### config.mk
export PLATFORM = ihp-sg13g2
export DESIGN_NAME = wb_arbiter
export DESIGN_NICKNAME = d
export VERILOG_FILES = /design/src/rtl/wb_arbiter_pkg.sv /design/src/rtl/wb_fifo.sv /design/src/rtl/wb_arbiter.sv
export SDC_FILE = /design/constraint.sdc
export NUM_CORES = 1
export LEC_CHECK = 0
export ABC_CLOCK_PERIOD_IN_PS = 1500
export CORE_MARGIN = 25
export CORE_UTILIZATION = 35
export DETAILED_ROUTE_END_ITERATION = 16
export DONT_BUFFER_PORTS = 1
export MAX_ROUTING_LAYER = Metal4
export PLACE_DENSITY = 0.56
export SETUP_SLACK_MARGIN = 0.2
export SLEW_MARGIN = 30
export SYNTH_ARGS = -nofsm -noshare
export SYNTH_HDL_FRONTEND = slang
export SYNTH_HIERARCHICAL = 1
export SYNTH_SLANG_ARGS = --single-unit
### constraint.sdc
create_clock -name clk -period 1.5 [get_ports clk]
set_input_delay 0.3 -clock clk [delete_from_list [all_inputs] [get_ports clk]]
set_output_delay 0.3 -clock clk [all_outputs]
set_load 0.02 [all_outputs]
### src/rtl/wb_arbiter_pkg.sv
// Shared register-file defines and the write-source encoding used by the writeback arbiter.
// The defines sit here because this file is always compiled first.
`ifndef WB_ARBITER_DEFINES
`define WB_ARBITER_DEFINES
`define RegLen      32
`define RegAddrLen  5
`define RegNum      32
`define ZeroWord    32'h0000_0000
`define ZeroRegAddr 5'h00
`define Enable      1'b1
`define Disable     1'b0
`endif

package wb_arbiter_pkg;

    typedef enum logic [1:0] {
        SRC_NONE = 2'd0,
        SRC_PIPE = 2'd1,
        SRC_FIFO = 2'd2
    } wb_src_e;

endpackage

### src/rtl/wb_fifo.sv
// Synchronous FIFO of {rd, data} for long-latency results.
// Also exposes per-entry valid/rd so the top can build the busy mask.
module wb_fifo #(
    parameter int DEPTH = 4,
    parameter int DW    = 32,
    parameter int AW    = 5
) (
    input  logic                         clk,
    input  logic                         rst,
    input  logic                         push,
    input  logic                         pop,
    input  logic [AW-1:0]                push_rd,
    input  logic [DW-1:0]                push_data,
    output logic [AW-1:0]                head_rd,
    output logic [DW-1:0]                head_data,
    output logic                         full,
    output logic                         empty,
    output logic [$clog2(DEPTH+1)-1:0]   count,
    output logic [DEPTH-1:0]             entry_valid,
    output logic [AW-1:0]                entry_rd [DEPTH]
);
    localparam int PW = $clog2(DEPTH);
    localparam int CW = $clog2(DEPTH+1);

    logic [AW-1:0] rd_mem   [DEPTH];
    logic [DW-1:0] data_mem [DEPTH];
    logic [PW-1:0] rd_ptr_reg;
    logic [PW-1:0] wr_ptr_reg;
    logic [CW-1:0] count_reg;

    // Storage is not reset; validity comes from the pointers and count only.
    always_ff @(posedge clk) begin
        if (push) begin
            rd_mem[wr_ptr_reg]   <= push_rd;
            data_mem[wr_ptr_reg] <= push_data;
        end
    end

    always_ff @(posedge clk or negedge rst) begin
        if (!rst) begin
            rd_ptr_reg <= '0;
            wr_ptr_reg <= '0;
            count_reg  <= '0;
        end else begin
            if (push) wr_ptr_reg <= wr_ptr_reg + PW'(1);
            if (pop)  rd_ptr_reg <= rd_ptr_reg + PW'(1);
            case ({push, pop})
                2'b10:   count_reg <= count_reg + CW'(1);
                2'b01:   count_reg <= count_reg - CW'(1);
                default: count_reg <= count_reg;
            endcase
        end
    end

    assign head_rd   = rd_mem[rd_ptr_reg];
    assign head_data = data_mem[rd_ptr_reg];
    assign full      = (count_reg == CW'(DEPTH));
    assign empty     = (count_reg == '0);
    assign count     = count_reg;

    // Slot gi holds live data when its distance from the read pointer is below the count.
    for (genvar gi = 0; gi < DEPTH; gi++) begin : g_entry
        logic [PW-1:0] offset;
        assign offset          = PW'(gi) - rd_ptr_reg;
        assign entry_valid[gi] = (CW'(offset) < count_reg);
        assign entry_rd[gi]    = rd_mem[gi];
    end

endmodule

### src/rtl/wb_arbiter.sv
// Regfile write-port arbiter: pipeline results take priority, long-latency results
// queue in a FIFO and drain into idle slots; busy_mask flags registers with pending writes.
import wb_arbiter_pkg::*;

module wb_arbiter #(
    parameter int DEPTH        = 4,
    parameter int REG_LEN      = `RegLen,
    parameter int REG_ADDR_LEN = `RegAddrLen
) (
    input  logic                          clk,
    input  logic                          rst,
    input  logic                          rdy,
    input  logic                          pipe_valid,
    input  logic [REG_ADDR_LEN-1:0]       pipe_rd,
    input  logic [REG_LEN-1:0]            pipe_data,
    input  logic                          lu_valid,
    output logic                          lu_ready,
    input  logic [REG_ADDR_LEN-1:0]       lu_rd,
    input  logic [REG_LEN-1:0]            lu_data,
    output logic                          write_enable,
    output logic [REG_ADDR_LEN-1:0]       write_addr,
    output logic [REG_LEN-1:0]            write_data,
    output logic [(1<<REG_ADDR_LEN)-1:0]  busy_mask,
    output logic [$clog2(DEPTH+1)-1:0]    wb_pending
);
    localparam int NREG = 1 << REG_ADDR_LEN;

    logic                    active;
    logic                    pipe_hit;
    logic                    fifo_push;
    logic                    fifo_pop;
    logic                    fifo_full;
    logic                    fifo_empty;
    logic [REG_ADDR_LEN-1:0] head_rd;
    logic [REG_LEN-1:0]      head_data;
    logic [DEPTH-1:0]        entry_valid;
    logic [REG_ADDR_LEN-1:0] entry_rd [DEPTH];
    wb_src_e                 src;

    assign active    = rdy & rst;
    // A write to x0 is not a real request, so it leaves the slot free for the FIFO.
    assign pipe_hit  = pipe_valid & (pipe_rd != '0);
    assign lu_ready  = active & ~fifo_full;
    assign fifo_push = lu_valid & lu_ready & (lu_rd != '0);
    assign fifo_pop  = (src == SRC_FIFO);

    wb_fifo #(
        .DEPTH (DEPTH),
        .DW    (REG_LEN),
        .AW    (REG_ADDR_LEN)
    ) u_fifo (
        .clk         (clk),
        .rst         (rst),
        .push        (fifo_push),
        .pop         (fifo_pop),
        .push_rd     (lu_rd),
        .push_data   (lu_data),
        .head_rd     (head_rd),
        .head_data   (head_data),
        .full        (fifo_full),
        .empty       (fifo_empty),
        .count       (wb_pending),
        .entry_valid (entry_valid),
        .entry_rd    (entry_rd)
    );

    always_comb begin
        src          = SRC_NONE;
        write_enable = `Disable;
        write_addr   = '0;
        write_data   = '0;
        if (active) begin
            if (pipe_hit)         src = SRC_PIPE;
            else if (!fifo_empty) src = SRC_FIFO;
        end
        case (src)
            SRC_PIPE: begin
                write_enable = `Enable;
                write_addr   = pipe_rd;
                write_data   = pipe_data;
            end
            SRC_FIFO: begin
                write_enable = `Enable;
                write_addr   = head_rd;
                write_data   = head_data;
            end
            default: ;
        endcase
    end

    for (genvar gi = 0; gi < NREG; gi++) begin : g_busy
        if (gi == 0) begin : g_zero
            assign busy_mask[gi] = 1'b0;
        end else begin : g_reg
            logic [DEPTH-1:0] hit;
            for (genvar gj = 0; gj < DEPTH; gj++) begin : g_hit
                assign hit[gj] = entry_valid[gj] & (entry_rd[gj] == REG_ADDR_LEN'(gi));
            end
            assign busy_mask[gi] = |hit;
        end
    end

endmodule

==> out/results.tsv, run 1 <==
metric	value	unit
violations	max-fanout violations, negative setup slack	
cp.required	1200	ps
worst_setup_path_end_kind	output port	
grt_pass1_wl	57500	um
vias	7015	
route.metal4.wl	1130	um
cts_tree	built	
drive_gt1_frac	0.217	
rows	57	
slew_headroom	0.852	
antenna_left	0	
setup_viol	74	
largest_register_ffs	128	
whs	37.1	ps
powerDensity	1020	nW/um^2
pre_cts_ws	-40.1	ps
track_usage	0.0966	
syn-cell-area	16900	um^2
overflow	0	
fin_skew	15.1	ps
synth_mux_area_frac	0.278	
die_area	72800	um^2
synth-simple-area-share	0.161	
synth-xor-area-share	0.00601	
placed_cells	1009	
grt_start_max_net_pins	17	
yosys_warnings	4	
grt_pass1_vias	7426	
cap_violations	0	
cp-start-kind	flip-flop	
vias_per_cell	6.33	
drc	0	
drv_slew	0	
taps	0	
dr.pass1.iters	4	
synth_comb_area_leader	multiplexers	
synthTopCellsByArea	dfrbpq_1, mux2_1, mux4_1	
synthToLayoutAreaGrowth	25.9	%
clockBufferDepth	3	
r2r_cells	13	
die_y	270	um
synthCells	783	
synth.top_cell.area_share	0.449	
p_leak	1780	nW
worstHoldPathType	in -> async	
die_width	270	um
synthFlopType	dfrbpq_1	
worstPathArrival	1540	ps
critPathKind	reg -> out	
clock_latency	370	ps
status	finished, violations left	
route.metal3.wl	18200	um
synth_compound_area_frac	0.0192	
antenna_found_initial	0	
finalWirelength	39000	um
critPathMaxFanout	8	
p_total	21.6	mW
htreeDepth	5	
gp_congestion	0.666	
rsz0062_at_grt	yes	
ys_types	38	
numCtsBuffers	49	
wl_metal2	19700	um
ioPinCount	153	
diodes	0	
cts.clk_slew.worst_paths	30	ps
synth-seq-area-share	0.449	
detailed_place_hpwl	29100	um
detail_route.wl_per_cell	35.2	um
yosysTopAreaCell	dfrbpq_1	
fanout_violations	1	
report.final.hold_viol_count	0	
nets	1182	
ir_drop	12800	uV
ys_ff_latch	155	
clock_sink_count	155	
max_freq	543	MHz
setup_ws	-341	ps
drt_iter0_markers	422	
max_slew.worst_pin.slew	370	ps
period_share	1.23	
start_util	0.358	
syn_avg_cell_area	21.6	um^2
stdcell_count	1108	
fin_util	0.451	
port-buffer-count	0	
coreArea	47300	um^2
fin_crit	1840	ps
cts_root_buffer	buf_8	
==> where the power goes <==
group          switching, mW  internal, mW  total, mW
combinational           3.32          4.44       7.76
clock                   1.45          3.18       4.64
sequential             0.942          8.30       9.24
total                   5.71          15.9       21.6
==> cell usage in the layout (no fill, tap or decap), types with 14 or more instances in the layout <==
cell	count
mux2_1	149
buf_2	55
and3_1	32
nand3_1	93
buf_1	78
tiehi	148
and2_1	39
buf_8	79
mux2_2	32
a22oi_1	14
nand4_1	46
mux4_1	37
buf_16	30
dfrbpq_1	151
nor2b_1	19
==> worst paths after layout <==
path | start | to | slack, ps
min in group clk | lu_data[9] | u_fifo/data_mem[1][9] | 60
worst min-delay path | rst | u_fifo/count[1] | 40
worst max register to register | u_fifo/count[1] | u_fifo/data_mem[1][4] | -10
worst min register to register | u_fifo/data_mem[3][22] | u_fifo/data_mem[3][22] | 310
worst max-delay path | u_fifo/rd_ptr_reg[1] | busy_mask[27] | -340
max in group asynchronous | rst | u_fifo/wr_ptr_reg[1] | 960
==> worst max-delay path, stage by stage, from the launching register on <==
cell	delay, ps
dfrbpq_2	220
nor2b_1	130
buf_1	80
o21ai_1	90
buf_1	90
and2_2	110
buf_8	90
nand3_1	50
nand4_1	170
buf_2	140
==> layer usage <==
metal,track usage,share of wire
Metal2,0.164,0.50
Metal3,0.117,0.47
Metal4,0.00331,0.029
Metal5,-,0
==> cell usage after synthesis (2+ instances only) <==
| master | n |
|---|---|
| buf_1 | 51 |
| nor2b_1 | 25 |
| buf_2 | 8 |
| mux4_1 | 37 |
| and2_1 | 43 |
| nand4_1 | 46 |
| nand2b_1 | 2 |
| o21ai_1 | 6 |
| nand2_1 | 8 |
| a22oi_1 | 14 |
| buf_16 | 16 |
| and4_1 | 4 |
| dfrbpq_1 | 155 |
| xnor2_1 | 4 |
| a21o_1 | 2 |
| buf_4 | 2 |
| a21oi_1 | 7 |
| and3_1 | 33 |
| inv_1 | 6 |
| nor3_1 | 2 |
| mux2_1 | 178 |
| mux2_2 | 3 |
| buf_8 | 9 |
| nor4_1 | 2 |
| nor2_1 | 13 |
| nand3_1 | 93 |
| xor2_1 | 3 |
==> per-stage QoR <==
stage,cell area [um^2],TNS (ps)
after detailed placement,18600,-407
final,21300,-15480
after floorplan,18200,0
after global routing,21300,-32450
after global placement,18600,-108
after CTS,20900,-17270
==> final cells by class <==
class,count,area (um^2)
flip-flops and latches,155,7600
clock inverters,5,27.2
clock buffers,51,1520
fillers,2764,26000
repair buffers,208,3030
multi-input cells,533,7990
tie cells,149,1080
inverters,7,47.2
==> logic make-up (layout without fill, tap and decap cells) <==
group / Yosys count / count (layout)
multiplexers: 218 / 218
AND/OR/NAND/NOR: 277 / 277
AO/OA/AOI/OAI: 31 / 31
other: 2 / 149
buffers and inverters: 93 / 271
flip-flops: 155 / 155
XOR/XNOR: 7 / 7
==> repair_timing <==
action                     CTS  global route
setup endpoints to repair  213           222
gates resized for setup     89            28
hold endpoints to repair     0            25
hold buffers                 0             9
pin swaps                   51            23
setup buffers               21            13
(Power assumes the default switching activity.)
==> inputs of run 2 (changes only) <==
CELL_PAD_IN_SITES_DETAIL_PLACEMENT = 1   (was unset)
CELL_PAD_IN_SITES_GLOBAL_PLACEMENT = 2   (was unset)
PLACE_DENSITY = 0.72   (was 0.56)
==> run 2 against run 1 <==
Net effect: first-iteration DRC count down 20%; worst hold slack got worse by 4.9 ps; the run still ends with max-fanout violations, negative setup slack unresolved; design area up 3.6%; largest power group unchanged; global-route usage is 0.73 points higher.
==> out/results.tsv, run 2 (synthesis results as in run 1) <==
metric	value	unit
status	finished, violations left	
violations	max-fanout violations, negative setup slack	
ioPinCount	153	
die_area	72800	um^2
worstPathArrival	1580	ps
drt_iter0_markers	336	
rsz0062_at_grt	yes	
synthToLayoutAreaGrowth	30.4	%
p_leak	1680	nW
port-buffer-count	0	
vias_per_cell	6.23	
numCtsBuffers	49	
fin_crit	1880	ps
drive_gt1_frac	0.241	
cts_tree	built	
cap_violations	0	
grt_pass1_wl	61400	um
max_slew.worst_pin.slew	394	ps
ir_drop	9370	uV
fillers	2973	
clock_latency	370	ps
dr.pass1.iters	4	
drc	0	
max_freq	531	MHz
cp.required	1200	ps
report.final.hold_viol_count	0	
multiInputGateArea	8000	um^2
cts_root_buffer	buf_8	
antenna_found_initial	0	
largest_register_ffs	128	
worst_setup_path_end_kind	output port	
detailed_place_hpwl	31300	um
die_width	270	um
vias	6943	
finalWirelength	42100	um
powerDensity	1000	nW/um^2
rows	57	
detail_route.wl_per_cell	37.7	um
grt_pass1_vias	7692	
nets	1190	
coreArea	47300	um^2
fin_util	0.467	
period_share	1.26	
setup_viol	181	
grt_start_max_net_pins	17	
overflow	0	
seq_area	7600	um^2
fin_skew	9.35	ps
critPathMaxFanout	8	
start_util	0.358	
cp-start-kind	flip-flop	
layout_common_cells	dfrbpq_1, mux2_1, tiehi	
antenna_left	0	
place_area	18600	um^2
taps	0	
layout_commonest_cell	dfrbpq_1	
worstHoldPathType	in -> async	
diodes	0	
clockBufferDepth	3	
fanout_violations	1	
track_usage	0.104	
cts.clk_slew.worst_paths	30	ps
slew_headroom	0.843	
stdcell_area	22100	um^2
critPathKind	reg -> out	
clock_sink_count	155	
gp_congestion	0.642	
htreeDepth	5	
die_y	270	um
drv_slew	0	
setup_ws	-384	ps
setup-tns-final	-30770	ps
[run 2: critical path: stages, from the launching register on]
cell      delay (ps)
dfrbpq_2         210
o21ai_1          120
a221oi_1         100
or2_1            130
nor2b_2          100
buf_8             90
buf_1             80
nand3_1           40
nand4_1          360
[run 2: what timing repair did]
item / in CTS / in global routing
hold buffers: 0 / 0
pin swaps: 37 / 12
setup buffers: 28 / 16
setup endpoints to repair: 220 / 223
resized for setup: 120 / 36
[run 2: path summary, 6_finish.rpt]
path / start / to / slack [ps] / depth (start not counted)
min reg2reg: u_fifo/data_mem[2][31] / u_fifo/data_mem[2][31] / 310 / 1
min: rst / u_fifo/count[2] / 30 / 0
max reg2reg: u_fifo/count[1] / u_fifo/wr_ptr_reg[1] / -130 / 17
max: u_fifo/rd_ptr_reg[1] / busy_mask[8] / -380 / 8
min in group clk: lu_data[20] / u_fifo/data_mem[3][20] / 50 / 1
max in group asynchronous: rst / u_fifo/rd_ptr_reg[1] / 1450 / 0
[run 2: report_power, final]
| part | switching, mW | internal, mW |
|---|---|---|
| sequential | 0.925 | 8.30 |
| clock | 1.46 | 3.18 |
| combinational | 3.50 | 4.77 |
[run 2: cell type report]
cell class              count  share of cell area
clock inverters             5             0.00123
tie cells                 149              0.0490
inverters                   7             0.00222
clock buffers              50              0.0685
repair buffers            216               0.172
multi-input cells         533               0.363
flip-flops and latches    155               0.345
[run 2: routing by layer]
layer	GRT usage	routed length, um	up-vias
Metal5	-	0	-
Metal4	0.000650	727	0
Metal3	0.122	18800	95
Metal2	0.184	22500	3272
Metal1	-	-	3576
[run 2: through the flow]
| stage | hold slack [ps] | std cells | power (mW) | setup slack, ps |
|---|---|---|---|---|
| detailed placement | 311 | 1016 | 16.2 | -142 |
| global route | 1.55 | 1115 | 23.2 | -493 |
| global placement | 308 | 1015 | 16.1 | -106 |
| floorplan | 298 | 930 | 14.2 | 89.0 |
| finish | 32.2 | 1115 | 22.1 | -384 |
| CTS | 9.61 | 1099 | 21.9 | -382 |
==> inputs of run 3 (changes only) <==
PLACE_DENSITY = unset   (was 0.72)
PLACE_DENSITY_LB_ADDON = 0.1   (was unset)
==> run 3 against run 2 <==
Net effect: the run still ends with max-fanout violations, negative setup slack unresolved; die area is the same; critical path depth grew 1; largest cell class unchanged; clock power barely moved; via count up 1.7%.
==> out/results.tsv, run 3 (synthesis results as in run 1) <==
metric	value	unit
status	finished, violations left	
violations	max-fanout violations, negative setup slack	
dr.pass1.iters	4	
largest_register_ffs	128	
vias_per_cell	6.39	
clock_latency	370	ps
wl_metal2	23900	um
p_comb_frac	0.361	
whs	29.3	ps
critPathKind	reg -> out	
p_leak	1690	nW
crit_slowest_cell	dfrbpq_2	
rows	57	
max_slew.worst_pin.slew	430	ps
layout_common_cells	dfrbpq_1, mux2_1, tiehi	
start_util	0.358	
vias	7058	
synthToLayoutAreaGrowth	28.8	%
coreArea	47300	um^2
fin_util	0.461	
clockPowerShare	0.214	
cts_root_buffer	buf_8	
placed_cells	1001	
pre_cts_ws	-176	ps
cts_tree	built	
period_share	1.27	
layout_commonest_cell	dfrbpq_1	
path_buf_inv	4	
setup_viol	212	
powerDensity	997	nW/um^2
drc	0	
track_usage	0.107	
ioPinCount	153	
grt_start_max_net_pins	17	
r2r_cells	13	
cts.clk_slew.worst_paths	30	ps
drt_iter0_markers	368	
htreeDepth	5	
fanout_violations	1	
report.final.hold_viol_count	0	
clock_sink_count	155	
max_freq	527	MHz
drive_gt1_frac	0.225	
rr_startpoint	u_fifo/count[1]	
worstPathCellList	buf_2, a22oi_1, o21ai_1, nor2b_2, buf_8, buf_16, nand3_1, nand4_1, buf_4	
detail_route.wl_per_cell	38.6	um
setup_ws	-399	ps
finalWirelength	42600	um
swShare	0.270	
critPathMaxFanout	8	
drv_slew	0	
worstHoldPathType	in -> async	
route.metal4.wl	771	um
die_y	270	um
grt_pass1_vias	7782	
fin_crit	1900	ps
stdcell_area	21800	um^2
port-buffer-count	0	
regToRegEndpoint	u_fifo/data_mem[0][31]	
grt_pass1_wl	63200	um
worst_setup_path_end_kind	output port	
ir_drop	14000	uV
die_width	270	um
p_switching	5.86	mW
setup.worst_path.start	u_fifo/rd_ptr_reg[1]	
seqPwrFrac	0.425	
p_total	21.7	mW
slowest_delay	220	ps
overflow	0	
numCtsBuffers	49	
cp.required	1200	ps
antenna_found_initial	0	
die_area	72800	um^2
gp_congestion	0.664	
setup-tns-final	-28520	ps
clockBufferDepth	3	
fin_skew	3.63	ps
slew_headroom	0.829	
worstPathArrival	1600	ps
stdcell_count	1104	
cpLargestDelayFamily	buffers and inverters	
cp-start-kind	flip-flop	
p_int	15.8	mW
antenna_left	0	
detailed_place_hpwl	32700	um
cap_violations	0	
nets	1178	
rsz0062_at_grt	yes	
post_cts_hold_buffer_count	0	
diodes	0	
taps	0	
rrSetupSlack	-100	ps
route.metal3.wl	17900	um
place_area	18600	um^2
==> run 3: cell type report <==
cell class                      count  area, um^2
Fill cell                        2988       25500
Clock buffer                       51        1520
Clock inverter                      5        27.2
Inverter                            7        49.0
Timing Repair Buffer              204        3500
Sequential cell                   155        7600
Tie cell                          149        1080
Multi-Input combinational cell    533        8000
==> run 3: worst max-delay path by stage <==
stage                      end  cells after the start
6_report          busy_mask[9]                      9
5_1_grt           busy_mask[9]                      9
4_1_cts          busy_mask[13]                      8
3_5_place_dp     busy_mask[13]                      8
3_3_place_gp     write_data[9]                      5
2_1_floorplan  u_fifo/count[1]                      8
==> run 3: what timing repair did <==
action / 4_1_cts / 5_1_grt
cloned: 0 / 0
gates resized for setup: 101 / 27
setup buffers: 41 / 6
hold endpoints to repair: 0 / 0
endpoints found under the setup margin: 221 / 227
pin swaps: 36 / 14
==> run 3: power groups by stage <==
| stage | clock network [mW] | registers [mW] | logic, mW |
|---|---|---|---|
| 2_1_floorplan | 0 | 8.85 | 5.31 |
| 3_3_place_gp | 0 | 9.22 | 6.86 |
| 3_5_place_dp | 0 | 9.30 | 6.97 |
| 4_1_cts | 4.73 | 9.25 | 7.64 |
| 5_1_grt | 4.92 | 9.42 | 8.40 |
| 6_report | 4.65 | 9.23 | 7.83 |
==> run 3: per-layer routing <==
layer,vias to the layer above,track usage,share of wire
Metal3,127,0.117,0.42
Metal4,0,0.00183,0.018
Metal5,-,-,0
Metal1,3542,-,-
Metal2,3389,0.197,0.56
